--- config.mk ---
export PLATFORM = ihp-sg13g2
export DESIGN_NAME = morse_scheduler
export DESIGN_NICKNAME = d
export VERILOG_FILES = /design/src/rtl/morse_pkg.sv /design/src/rtl/sync_fifo.sv /design/src/rtl/morse_scheduler.sv
export SDC_FILE = /design/constraint.sdc
export NUM_CORES = 1
export LEC_CHECK = 0
export ABC_AREA = 1
export BUFFER_PORTS_ARGS = -buffer_cell sg13g2_buf_2
export CAP_MARGIN = 0
export CORE_ASPECT_RATIO = 1.25
export CORE_MARGIN = 35
export CORE_UTILIZATION = 55
export CTS_CLUSTER_SIZE = 7
export DETAILED_ROUTE_END_ITERATION = 10
export GPL_ROUTABILITY_DRIVEN = 1
export HOLD_SLACK_MARGIN = 0.05
export PLACE_DENSITY = 0.74
export SYNTH_ARGS = -nofsm -noshare
export SYNTH_HDL_FRONTEND = slang
export SYNTH_SLANG_ARGS = --single-unit
--- constraint.sdc ---
create_clock -name clk_i -period 1.9 [get_ports clk_i]
set_input_delay 0.38 -clock clk_i [delete_from_list [all_inputs] [get_ports clk_i]]
set_output_delay 0.38 -clock clk_i [all_outputs]
set_load 0.005 [all_outputs]
--- src/rtl/morse_pkg.sv ---
// morse_pkg: shared constants and FSM state encoding for the morse scheduler
package morse_pkg;

    localparam logic [7:0] ASCII_SPACE = 8'h20;
    localparam int UNIT_CYCLES = 5_000_000;

    typedef enum logic [2:0] {
        S_IDLE  = 3'd0,
        S_LOAD  = 3'd1,
        S_START = 3'd2,
        S_WAIT  = 3'd3,
        S_GAP   = 3'd4
    } state_t;

    function automatic int max2(input int a, input int b);
        return (a > b) ? a : b;
    endfunction

endpackage

--- src/rtl/sync_fifo.sv ---
// sync_fifo: single-clock FIFO with combinational head read and synchronous flush
module sync_fifo #(
    parameter int WIDTH     = 8,
    parameter int ADDR_BITS = 6
) (
    input  logic             clk_i,
    input  logic             reset_i,
    input  logic             clear_i,
    input  logic             wr_en_i,
    input  logic [WIDTH-1:0] wr_data_i,
    input  logic             rd_en_i,
    output logic [WIDTH-1:0] head_o,
    output logic             empty_o,
    output logic             full_o
);

    localparam int DEPTH = 2 ** ADDR_BITS;

    logic [WIDTH-1:0]     mem_q [DEPTH];
    logic [ADDR_BITS-1:0] wr_ptr_q, rd_ptr_q;
    logic [ADDR_BITS:0]   cnt_q;
    logic                 wr, rd;

    assign empty_o = cnt_q == '0;
    assign full_o  = cnt_q == (ADDR_BITS + 1)'(DEPTH);
    assign wr      = wr_en_i && !full_o && !clear_i;
    assign rd      = rd_en_i && !empty_o && !clear_i;
    assign head_o  = mem_q[rd_ptr_q];

    // pointer and occupancy bookkeeping; flush and reset both empty the queue
    always_ff @(posedge clk_i) begin
        if (reset_i || clear_i) begin
            wr_ptr_q <= '0;
            rd_ptr_q <= '0;
            cnt_q    <= '0;
        end else begin
            if (wr) wr_ptr_q <= wr_ptr_q + 1'b1;
            if (rd) rd_ptr_q <= rd_ptr_q + 1'b1;
            cnt_q <= cnt_q + (ADDR_BITS + 1)'(wr) - (ADDR_BITS + 1)'(rd);
        end
    end

    // storage array, no reset needed since count gates visibility
    always_ff @(posedge clk_i) begin
        if (wr) mem_q[wr_ptr_q] <= wr_data_i;
    end

endmodule

--- src/rtl/morse_scheduler.sv ---
// morse_scheduler: queues received bytes and paces them into the morse generator
// Optional generator-done watchdog enabled by defining MORSE_SCHED_TIMEOUT_EN.
module morse_scheduler
    import morse_pkg::*;
#(
    parameter int WORD_BITS       = 8,
    parameter int FIFO_ADDR_BITS  = 6,
    parameter int CHAR_GAP_CYCLES = 3 * UNIT_CYCLES,
    parameter int WORD_GAP_CYCLES = 7 * UNIT_CYCLES,
    parameter int TIMEOUT_CYCLES  = 200_000_000
) (
    input  logic                 clk_i,
    input  logic                 reset_i,
    input  logic                 clear_i,
    input  logic                 rx_done_i,
    input  logic [WORD_BITS-1:0] rx_data_i,
    input  logic                 morse_done_i,
    output logic [WORD_BITS-1:0] ascii_o,
    output logic                 morse_en_o,
    output logic                 busy_o,
    output logic                 fifo_empty_o,
    output logic                 fifo_full_o,
    output logic                 overflow_o,
    output logic                 timeout_o
);

    localparam int MAXC = max2(max2(CHAR_GAP_CYCLES, WORD_GAP_CYCLES), TIMEOUT_CYCLES);
    localparam int CW   = $clog2(MAXC) + 1;
    // a zero-length gap still spends one cycle in GAP
    localparam logic [CW-1:0] CHAR_LD = CW'((CHAR_GAP_CYCLES > 0) ? CHAR_GAP_CYCLES - 1 : 0);
    localparam logic [CW-1:0] WORD_LD = CW'((WORD_GAP_CYCLES > 0) ? WORD_GAP_CYCLES - 1 : 0);
    localparam logic [CW-1:0] TO_LD   = CW'((TIMEOUT_CYCLES > 0) ? TIMEOUT_CYCLES - 1 : 0);

    state_t               state_q, state_d;
    logic [WORD_BITS-1:0] ascii_q, ascii_d, head;
    logic [CW-1:0]        cnt_q, cnt_d;
    logic                 overflow_q;

    sync_fifo #(
        .WIDTH    (WORD_BITS),
        .ADDR_BITS(FIFO_ADDR_BITS)
    ) u_fifo (
        .clk_i    (clk_i),
        .reset_i  (reset_i),
        .clear_i  (clear_i),
        .wr_en_i  (rx_done_i),
        .wr_data_i(rx_data_i),
        .rd_en_i  (state_q == S_LOAD),
        .head_o   (head),
        .empty_o  (fifo_empty_o),
        .full_o   (fifo_full_o)
    );

    assign ascii_o    = ascii_q;
    assign morse_en_o = state_q == S_START;
    assign busy_o     = state_q != S_IDLE;
    assign overflow_o = overflow_q;

`ifdef MORSE_SCHED_TIMEOUT_EN
    logic timeout_q, timeout_d;
    assign timeout_o = timeout_q;
`else
    assign timeout_o = 1'b0;
`endif

    // next-state: one transition per clock, gap counter shared by all timed states
    always_comb begin
        state_d = state_q;
        ascii_d = ascii_q;
        cnt_d   = cnt_q;
`ifdef MORSE_SCHED_TIMEOUT_EN
        timeout_d = timeout_q;
`endif
        case (state_q)
            S_IDLE:  if (!fifo_empty_o) state_d = S_LOAD;
            S_LOAD: begin
                ascii_d = head;
                state_d = (head == ASCII_SPACE) ? S_GAP : S_START;
                cnt_d   = WORD_LD;
            end
            S_START: begin
                state_d = S_WAIT;
                cnt_d   = TO_LD;
            end
            S_WAIT: begin
                if (morse_done_i) begin
                    state_d = S_GAP;
                    cnt_d   = CHAR_LD;
                end
`ifdef MORSE_SCHED_TIMEOUT_EN
                else if (cnt_q == '0) begin
                    timeout_d = 1'b1;
                    state_d   = S_GAP;
                    cnt_d     = CHAR_LD;
                end else begin
                    cnt_d = cnt_q - 1'b1;
                end
`endif
            end
            S_GAP: begin
                state_d = (cnt_q == '0) ? S_IDLE : S_GAP;
                cnt_d   = cnt_q - 1'b1;
            end
            default: state_d = S_IDLE;
        endcase
    end

    // FSM registers; flush aborts the current character like reset
    always_ff @(posedge clk_i) begin
        if (reset_i || clear_i) begin
            state_q <= S_IDLE;
            ascii_q <= '0;
            cnt_q   <= '0;
        end else begin
            state_q <= state_d;
            ascii_q <= ascii_d;
            cnt_q   <= cnt_d;
        end
    end

    // sticky error flags survive a flush, only reset clears them
    always_ff @(posedge clk_i) begin
        if (reset_i) begin
            overflow_q <= 1'b0;
`ifdef MORSE_SCHED_TIMEOUT_EN
            timeout_q  <= 1'b0;
`endif
        end else if (!clear_i) begin
            if (rx_done_i && fifo_full_o) overflow_q <= 1'b1;
`ifdef MORSE_SCHED_TIMEOUT_EN
            timeout_q <= timeout_d;
`endif
        end
    end

endmodule

==> flow_metrics.py, run 1 <==
metrics = {
    "logic_synthesis": {
        "synth_seq_area_share_pct": 54.6,
        "synthCells": 3431,
        "synthTopCellsByCount": "813 x nand2_1, 662 x o21ai_1, 578 x dfrbpq_1, 262 x a21oi_1, 243 x inv_1",
        "synth_comb_area_leader": "compound AO/OA/AOI/OAI gates",
        "synth_compound_gate_area_share_pct": 18.3,
        "synth_xor_area_share_pct": 0.336,
        "synth.avg_cell_area_um2": 15.1,
        "synth.area.mux_share_pct": 0.420,
        "ys_seq_elements": 578,
        "synth_top_cell_by_area": "dfrbpq_1",
        "synth_cell_type_count": 32,
        "yosysTopAreaCellShare_pct": 54.6,
        "synthTopCellsByArea": "dfrbpq_1 55%, o21ai_1 12%, nand2_1 11%, a21oi_1 4.6%, buf_1 2.6%",
        "synth.cell_area_mm2": 0.0519,
        "ys.flop_type": "dfrbpq_1",
        "synth-simple-area-share_pct": 18.3,
        "yosysMostFrequentCell": "nand2_1",
        "yosys_warnings": 1,
    },
    "sta": {
        "slew_headroom_pct": 80.5,
        "hold_violations": 0,
        "drv_fanout": 1,
        "fmax_mhz": 531,
        "worstMarginPinSlew_ps": 489,
        "rsz0062_at_grt": "yes",
        "fin_worst_skew_ps": 10.7,
        "period_share_pct": 99.0,
        "drv_slew": 0,
        "hold_ws_ps": 166,
        "setup_viol": 0,
        "period_needed_ps": 1880,
    },
    "critical_path": {
        "worst_path_max_delay_cell": "dfrbpq_2",
        "end_kind": "register",
        "criticalPathCategory": "reg -> reg",
        "path_common_cell": "nand3_1",
        "critPathRequiredTime_ps": 2110,
        "worstPathCellList": "buf_8 -> buf_8 -> buf_1 -> nor2_1 -> a21oi_2 -> a22oi_1 -> nand2_1 -> nand3_1 -> nand3_1 -> nand3_1 -> buf_4 -> nand2_1 -> nand2_2 -> nor2_2 -> buf_1 -> a21o_1 -> a21oi_1",
        "cp_top_family": "simple AND/OR/NAND/NOR gates",
        "arrival_ps": 2100,
        "startpoint_type": "register",
        "worst-path-buf-inv": 5,
        "crit_path_max_fanout": 8,
        "critPathMaxStageDelay_ps": 240,
    },
    "cells_and_area": {
        "fillerInstances": 4410,
        "final_nets": 4396,
        "insertedDiodeCount": 0,
        "finalInstanceArea_mm2": 0.0653,
        "drive_gt1_share_pct": 10.8,
        "area_growth_pct": 25.9,
        "register_area_mm2": 0.0283,
        "multi_input_area_mm2": 0.0196,
    },
    "status": {
        "violations": "fanout limit",
        "status": "finished with violations",
    },
    "global_routing": {
        "busiest_layer": "Metal2",
        "metal3_usage_pct": 14.9,
        "grt_start_max_net_pins": 17,
        "grt_pass1_wl_um": 168000,
        "grt_overflow_total": 0,
        "grt_pass1_vias": 24200,
        "use_metal2_pct": 25.3,
        "antenna_found_initial": 0,
        "track_usage_pct": 9.91,
        "grtUsagemetal4_pct": 0.383,
    },
    "cts": {
        "cts_buffers": 100,
        "clk_pin_slew_ps": 20,
        "clk_latency_ps": 340,
        "tritoncts": "done",
        "cts_sinks": 578,
        "clock_path_buffers": 3,
        "htreeDepth": 4,
        "cts_root_buf": "buf_16",
    },
    "drt": {
        "first_iter_violations": 1761,
        "drc_errors": 0,
        "routedWlPerCell_um": 25.3,
        "drt-vias-per-instance": 5.83,
        "finalWirelength_um": 111000,
        "vias": 25600,
        "dr.pass1.iters": 5,
        "ant_nets": 0,
    },
    "flow_run": {
        "maxCapViolCount": 0,
    },
    "pwr": {
        "power.switching_mw": 5.10,
        "pwr-share-seq_pct": 54.0,
        "p_sw_share_pct": 16.4,
        "p_int_mw": 26.0,
        "vdd_ir_drop_max_uv": 23200,
        "combinationalPowerShare_pct": 5.5,
        "p_leak_nw": 2170,
        "finalPower_mw": 31.1,
        "power_frac_clock_pct": 40.5,
        "powerDensity_mw_per_mm2": 476,
    },
    "place": {
        "hpwl_um": 83600,
        "dpl_cell_area_mm2": 0.0593,
        "io_buffers": 25,
        "gp_congestion": 0.504,
    },
    "die": {
        "core_mm2": 0.0934,
        "initial_core_util_pct": 55.5,
        "fp.dieW_um": 345,
        "num_rows": 90,
        "dieArea_mm2": 0.143,
        "die_y_um": 413,
        "io_pins": 27,
        "nWellTaps": 0,
    },
    "worst_hold_path": {
        "hold_path_class": "in -> reg",
        "hp-start": "reset_i",
    },
}
layer usage:
metal | wire, um | vias up
Metal5 | 25 | -
Metal1 | - | 13100
Metal4 | 7330 | 4
Metal2 | 57700 | 11600
Metal3 | 46300 | 951
per-stage QoR:
step | setup slack, ps | util, % | cells | TNS [ps]
finish | 18.4 | 70.0 | 4395 | 0
global route | -109 | 70.0 | 4395 | -1530
CTS | 10.6 | 69.0 | 4374 | 0
detailed placement | -151 | 63.4 | 4260 | -290
global placement | -118 | 63.4 | 4259 | -235
floorplan | 223 | - | 4008 | 0
kinds of logic (layout without fill, tap and decap cells):
kind of cell | count (synthesis) | count (layout)
AND/OR/NAND/NOR | 1214 | 1214
AO/OA/AOI/OAI | 1024 | 1024
buffers and inverters | 589 | 976
flip-flops | 578 | 578
XOR/XNOR | 12 | 12
multiplexers | 12 | 12
other | 2 | 579
layout by cell type (no fill, tap or decap), types with 10 or more instances in the layout:
cell	count
nand2b_1	122
buf_2	139
buf_16	123
dfrbpq_1	574
buf_1	325
a21oi_1	250
a21o_1	16
nand3_1	131
xnor2_1	10
inv_1	241
nor2_1	65
nor2_2	11
nor3_1	28
nand2_2	23
a22oi_1	79
a21oi_2	14
nand2_1	798
buf_8	68
mux2_1	12
buf_4	76
o21ai_1	662
tiehi	578
cell type report:
cell class	count	share of cell area (%)
Sequential cell	578	43.3
Multi-Input combinational cell	2262	30.0
Timing Repair Buffer	617	10.3
Clock buffer	114	7.88
Tie cell	579	6.43
Inverter	245	2.06
path summary, 6_finish.rpt:
path | to | slack (ps) | depth (start not counted)
worst min-delay path | overflow_o | 170 | 2
worst min register to register | overflow_o | 280 | 2
worst max-delay path | state_q[1] | 20 | 17
worst max register to register | state_q[1] | 20 | 17
flip-flops by register name (all words and copies together), names as in the netlist, named ones only:
signal / count
u_fifo.rd_ptr_q: 6
state_q: 3
u_fifo.wr_ptr_q: 6
u_fifo.cnt_q: 7
overflow_o: 1
ascii_o: 8
cnt_q: 29
u_fifo.mem_q: 512
what timing repair did:
action	CTS	global route
resized for setup	10	119
setup buffers	0	21
setup endpoints to repair	2	193
pin swaps	2	54
hold buffers	0	0
power by group through the flow:
stage          Combinational, mW  Sequential [mW]  Clock, mW
2_1_floorplan               1.07             16.9          0
3_3_place_gp                1.48             16.9          0
3_5_place_dp                1.51             16.9          0
4_1_cts                     1.52             16.8       12.6
5_1_grt                     1.92             16.8       13.1
6_report                    1.71             16.8       12.6
No activity file was read; power rests on OpenSTA's default activity.
==> inputs of run 2 (changes only) <==
--- a/config.mk
+++ b/config.mk
@@ -8,7 +8,6 @@
 export ABC_AREA = 1
 export BUFFER_PORTS_ARGS = -buffer_cell sg13g2_buf_2
 export CAP_MARGIN = 0
-export CORE_ASPECT_RATIO = 1.25
 export CORE_MARGIN = 35
 export CORE_UTILIZATION = 55
 export CTS_CLUSTER_SIZE = 7
==> run 2 against run 1 <==
  * The run ends with fanout limit, setup timing unresolved
  * Clock skew rose by 1.5 ps
  * Via count fell by 1.2%
  * Combinational power barely moved
  * Global-route usage rose by 0.17 points
  * Die area fell by 0.19%
  * Critical path type unchanged
  * Critical endpoint unchanged
  * Largest cell class unchanged
  * Highest routed layer unchanged
==> flow_metrics.py, run 2 (synthesis results as in run 1) <==
metrics = {
    "cells_and_area": {
        "finalInstanceArea_mm2": 0.0649,
        "fin_cells": 4361,
        "postLayoutCoreUtil_pct": 69.9,
        "insertedDiodeCount": 0,
        "largest_register_ffs": 512,
        "layout_common_cells": "783 x nand2_1, 662 x o21ai_1, 578 x tiehi",
        "area_growth_pct": 25.0,
        "final_nets": 4362,
        "drive_gt1_share_pct": 10.0,
        "regMostFlops": "u_fifo.mem_q",
        "fillerInstances": 4316,
        "final_common_cell": "nand2_1",
    },
    "die": {
        "num_rows": 80,
        "core_mm2": 0.0928,
        "nWellTaps": 0,
        "initial_core_util_pct": 55.9,
        "dieArea_mm2": 0.142,
        "io_pins": 27,
        "die_y_um": 377,
        "fp.dieW_um": 377,
    },
    "global_routing": {
        "grt_overflow_total": 0,
        "grt_start_max_net_pins": 17,
        "grt_pass1_vias": 24900,
        "grt_pass1_wl_um": 171000,
        "track_usage_pct": 10.1,
        "antenna_found_initial": 0,
    },
    "cts": {
        "holdBufCountCts": 0,
        "htreeDepth": 4,
        "clock_path_buffers": 3,
        "clk_latency_ps": 350,
        "cts_root_buf": "buf_16",
        "cts_sinks": 578,
        "clk_pin_slew_ps": 20,
        "cts_buffers": 100,
        "tritoncts": "done",
    },
    "drt": {
        "ant_nets": 0,
        "first_iter_violations": 1538,
        "finalWirelength_um": 112000,
        "drt-vias-per-instance": 5.81,
        "dr.pass1.iters": 5,
        "metal4_length_um": 5660,
        "routedWlPerCell_um": 25.8,
        "vias": 25300,
        "wl_metal2_um": 55400,
        "drc_errors": 0,
        "metal3_length_um": 51300,
    },
    "worst_hold_path": {
        "hold_path_class": "in -> reg",
    },
    "status": {
        "status": "finished with violations",
        "violations": "fanout limit, setup timing",
    },
    "sta": {
        "setup_viol": 2,
        "hold_ws_ps": 160,
        "slew_headroom_pct": 82.9,
        "fmax_mhz": 509,
        "fin_worst_skew_ps": 12.2,
        "rsz0062_at_grt": "yes",
        "drv_fanout": 1,
        "setup_slack_ps": -63.5,
        "worstMarginPinSlew_ps": 428,
        "period_share_pct": 103,
        "hold_violations": 0,
        "period_needed_ps": 1960,
        "drv_slew": 0,
    },
    "critical_path": {
        "crit_path_max_fanout": 8,
        "worst_path_max_delay_cell": "dfrbpq_2",
        "worstPathCellList": "buf_16 -> buf_16 -> buf_16 -> buf_1 -> a21oi_1 -> o21ai_1 -> nand3_1 -> a21oi_1 -> nor2_1 -> o21ai_1 -> nand2_1 -> a21oi_1 -> nor2_1 -> nand2_2 -> nor2_2 -> buf_1 -> a21o_1 -> a21oi_2",
        "critPathRequiredTime_ps": 2120,
        "cp_top_family": "compound AO/OA/AOI/OAI gates",
        "end_kind": "register",
        "arrival_ps": 2180,
        "startpoint_type": "register",
        "criticalPathCategory": "reg -> reg",
        "critPathMaxStageDelay_ps": 210,
        "worst-path-buf-inv": 5,
    },
    "place": {
        "dp.cells": 4221,
        "dpl_cell_area_mm2": 0.0590,
        "gp_congestion": 0.506,
        "hpwl_um": 83800,
        "io_buffers": 25,
        "dpl_worst_slack_ps": -843,
    },
    "pwr": {
        "p_leak_nw": 2160,
        "power.switching_mw": 5.15,
        "power_frac_clock_pct": 40.6,
        "pwr-share-seq_pct": 53.9,
        "p_sw_share_pct": 16.6,
        "vdd_ir_drop_max_uv": 12300,
        "powerDensity_mw_per_mm2": 480,
        "combinationalPowerShare_pct": 5.4,
        "p_int_mw": 26.0,
    },
    "flow_run": {
        "maxCapViolCount": 0,
    },
}
==> run 2: cell count changes in the layout (fill, tap and decap cells not counted), sizes merged <==
cell  before  now
buf      731  697
==> run 2: path summary, 6_finish.rpt <==
kind,start,end,slack [ps],cells past startpoint
setup reg to reg,register,state_q[1],-60,18
setup / recovery,register,state_q[1],-60,18
hold reg to reg,u_fifo.mem_q[20][1],u_fifo.mem_q[20][1],280,2
hold / removal,reset_i,overflow_o,160,2
==> run 2: area by class of cell <==
cell class | count | area, um^2 | share of cell area [%]
Clock buffer | 114 | 5150 | 7.94
Inverter | 245 | 1340 | 2.07
Multi-Input combinational cell | 2262 | 19600 | 30.2
Sequential cell | 578 | 28300 | 43.7
Tie cell | 579 | 4200 | 6.48
Timing Repair Buffer | 583 | 6260 | 9.65
==> run 2: metal layers <==
metal / GRT usage (%) / share of wire [%]
Metal2: 23.9 / 49
Metal4: 0.303 / 5.0
Metal5: 0.0119 / 0.12
Metal3: 16.8 / 46
==> run 2: what timing repair did <==
action / in CTS / in global routing
endpoints found under the setup margin: 15 / 429
pin swaps: 22 / 32
setup buffers: 5 / 26
gates resized for setup: 31 / 68
==> run 2: metrics by stage <==
step           power, mW  setup TNS (ps)
2_1_floorplan       18.0               0
3_3_place_gp        18.4            -254
3_5_place_dp        18.4           -6170
4_1_cts             30.9           -8.93
5_1_grt             31.8           -1260
6_report            31.1            -123
==> run 2: power groups by stage <==
stage | Sequential, mW | Clock, mW | Combinational [mW]
2_1_floorplan | 16.9 | 0 | 1.07
3_3_place_gp | 16.9 | 0 | 1.45
3_5_place_dp | 16.9 | 0 | 1.47
4_1_cts | 16.8 | 12.7 | 1.49
5_1_grt | 16.8 | 13.1 | 1.88
6_report | 16.8 | 12.6 | 1.69
==> inputs of run 3 (changes only) <==
==> constraint.sdc (replaced) <==
create_clock -name clk_i -period 2.2 [get_ports clk_i]
set_input_delay 0.44 -clock clk_i [delete_from_list [all_inputs] [get_ports clk_i]]
set_output_delay 0.44 -clock clk_i [all_outputs]
set_load 0.005 [all_outputs]
==> run 3 against run 2 <==
  * Critical path type unchanged
  * Final area down 2.6%
  * Largest power group unchanged
  * Global-route usage down 0.18 points
  * Die area unchanged
  * Maximum frequency down 5.9%
  * Core utilization down 1.8 points
  * Cell count down 1.1%
  * Register-to-register slack better by 180 ps
  * Flip-flop and latch count unchanged
  * First-iteration DRC count down 2.1%
  * Largest cell class unchanged
  * The run ends with fanout limit unresolved
  * Count of clock-buffer cells in the layout unchanged
  * Hold slack better by 60 ps
  * Non-clock buffer count down 47
==> flow_metrics.py, run 3 (synthesis results as in run 1) <==
metrics = {
    "global_routing": {
        "antenna_found_initial": 0,
        "grt_pass1_vias": 24600,
        "grt_overflow_total": 0,
        "grt_pass1_wl_um": 168000,
        "track_usage_pct": 9.90,
        "grt_start_max_net_pins": 17,
    },
    "pwr": {
        "powerDensity_mw_per_mm2": 422,
        "power_frac_clock_pct": 40.9,
        "vdd_ir_drop_max_uv": 15400,
        "p_leak_nw": 2220,
        "p_int_mw": 22.3,
        "finalPower_mw": 26.7,
        "power.switching_mw": 4.37,
        "pwr-share-seq_pct": 54.3,
        "combinationalPowerShare_pct": 4.8,
        "p_sw_share_pct": 16.4,
    },
    "cells_and_area": {
        "final_common_cell": "nand2_1",
        "regMostFlops": "u_fifo.mem_q",
        "area_growth_pct": 21.8,
        "insertedDiodeCount": 0,
        "postLayoutCoreUtil_pct": 68.1,
        "layout_common_cells": "806 x nand2_1, 662 x o21ai_1, 578 x tiehi",
        "largest_register_ffs": 512,
        "drive_gt1_share_pct": 7.56,
        "fillerInstances": 4480,
        "final_nets": 4315,
    },
    "drt": {
        "dr.pass1.iters": 5,
        "drc_errors": 0,
        "vias": 25000,
        "drt-vias-per-instance": 5.78,
        "routedWlPerCell_um": 25.7,
        "first_iter_violations": 1506,
        "ant_nets": 0,
        "finalWirelength_um": 111000,
    },
    "die": {
        "fp.dieW_um": 377,
        "nWellTaps": 0,
        "dieArea_mm2": 0.142,
        "die_y_um": 377,
        "num_rows": 80,
        "core_mm2": 0.0928,
        "initial_core_util_pct": 55.9,
        "io_pins": 27,
    },
    "sta": {
        "slew_headroom_pct": 83.1,
        "setup_slack_ps": 113,
        "fin_worst_skew_ps": 19.0,
        "period_share_pct": 94.9,
        "drv_fanout": 1,
        "hold_violations": 0,
        "drv_slew": 0,
        "period_needed_ps": 2090,
        "worstMarginPinSlew_ps": 423,
        "fin_tns_setup_ps": 0,
        "setup_viol": 0,
        "fmax_mhz": 479,
    },
    "critical_path": {
        "cp_top_family": "simple AND/OR/NAND/NOR gates",
        "arrival_ps": 2300,
        "end_kind": "register",
        "startpoint_type": "register",
        "crit_path_max_fanout": 8,
        "worst_path_max_delay_cell": "dfrbpq_1",
        "critPathMaxStageDelay_ps": 210,
        "worst-path-buf-inv": 5,
        "critPathRequiredTime_ps": 2420,
        "criticalPathCategory": "reg -> reg",
        "worstPathCellList": "buf_8 -> buf_16 -> buf_4 -> buf_4 -> buf_2 -> o21ai_1 -> a22oi_1 -> a21oi_1 -> nand2_2 -> nand3_1 -> nand3_1 -> and2_1 -> nand2_1 -> nor2_2 -> nand3_1 -> nand2_1 -> nor2_1 -> a21oi_1",
        "path_common_cell": "nand3_1",
    },
    "cts": {
        "cts_root_buf": "buf_16",
        "htreeDepth": 4,
        "clk_latency_ps": 350,
        "cts_buffers": 100,
        "tritoncts": "done",
        "cts_sinks": 578,
        "clk_pin_slew_ps": 20,
        "clock_path_buffers": 3,
    },
    "place": {
        "dpl_worst_slack_ps": -180,
        "hpwl_um": 83700,
        "io_buffers": 25,
        "gp_congestion": 0.495,
    },
    "flow_run": {
        "maxCapViolCount": 0,
    },
    "worst_hold_path": {
        "hold_path_class": "in -> reg",
    },
    "status": {
        "violations": "fanout limit",
        "status": "finished with violations",
    },
}
## run 3: cell type report
cell class | count | area [um^2] | area share [%]
inverter | 245 | 1340 | 2.12
tie | 579 | 4200 | 6.65
timing repair buffer | 536 | 4720 | 7.47
sequential | 578 | 28300 | 44.8
clock buffer | 114 | 5150 | 8.15
multi-input combinational | 2262 | 19400 | 30.8
## run 3: path summary, 6_finish.rpt
path	startpoint	to	slack, ps	cells past startpoint
setup reg to reg	register	state_q[2]	110	18
setup / recovery	register	state_q[2]	110	18
hold / removal	reset_i	overflow_o	220	2
hold reg to reg	u_fifo.mem_q[7][0]	u_fifo.mem_q[7][0]	280	2
## run 3: routing by layer
layer	share of wire, %	wire (um)	global-route usage [%]
Metal4	5.3	5870	0.367
Metal5	0.038	42	0
Metal2	49	54800	23.5
Metal3	45	50400	16.4
## run 3: power by group through the flow
stage          Sequential, mW  Clock, mW  Combinational (mW)
4_1_cts                  14.5       10.9                1.24
6_report                 14.5       10.9                1.27
3_5_place_dp             14.6          0                1.23
3_3_place_gp             14.6          0                1.22
5_1_grt                  14.5       11.3                1.44
2_1_floorplan            14.6          0               0.926
## run 3: worst register-to-register path, stage delays in order (launching register included)
cell	delay (ps)
dfrbpq_1	210
buf_8	110
buf_16	70
buf_4	120
buf_4	130
buf_2	130
o21ai_1	110
a22oi_1	130
a21oi_1	100
nand2_2	70
nand3_1	130
nand3_1	100
and2_1	120
nand2_1	70
nor2_2	90
nand3_1	120
nand2_1	50
nor2_1	40
a21oi_1	70
## run 3: stage by stage
step                std cells  hold slack [ps]  instance area (um^2)
CTS                      4312              135                 63000
detailed placement       4198              277                 57800
floorplan                4008              257                 56100
global placement         4196              274                 57800
global route             4314              118                 63200
finish                   4314              220                 63200
## run 3: what timing repair did
| item | CTS | global route |
|---|---|---|
| setup endpoints to repair | 2 | 3 |
| gates resized for setup | 11 | 34 |
| setup buffers | 0 | 2 |
| hold buffers | 0 | 0 |
| hold endpoints to repair | 0 | 0 |
| pin swaps | 0 | 24 |
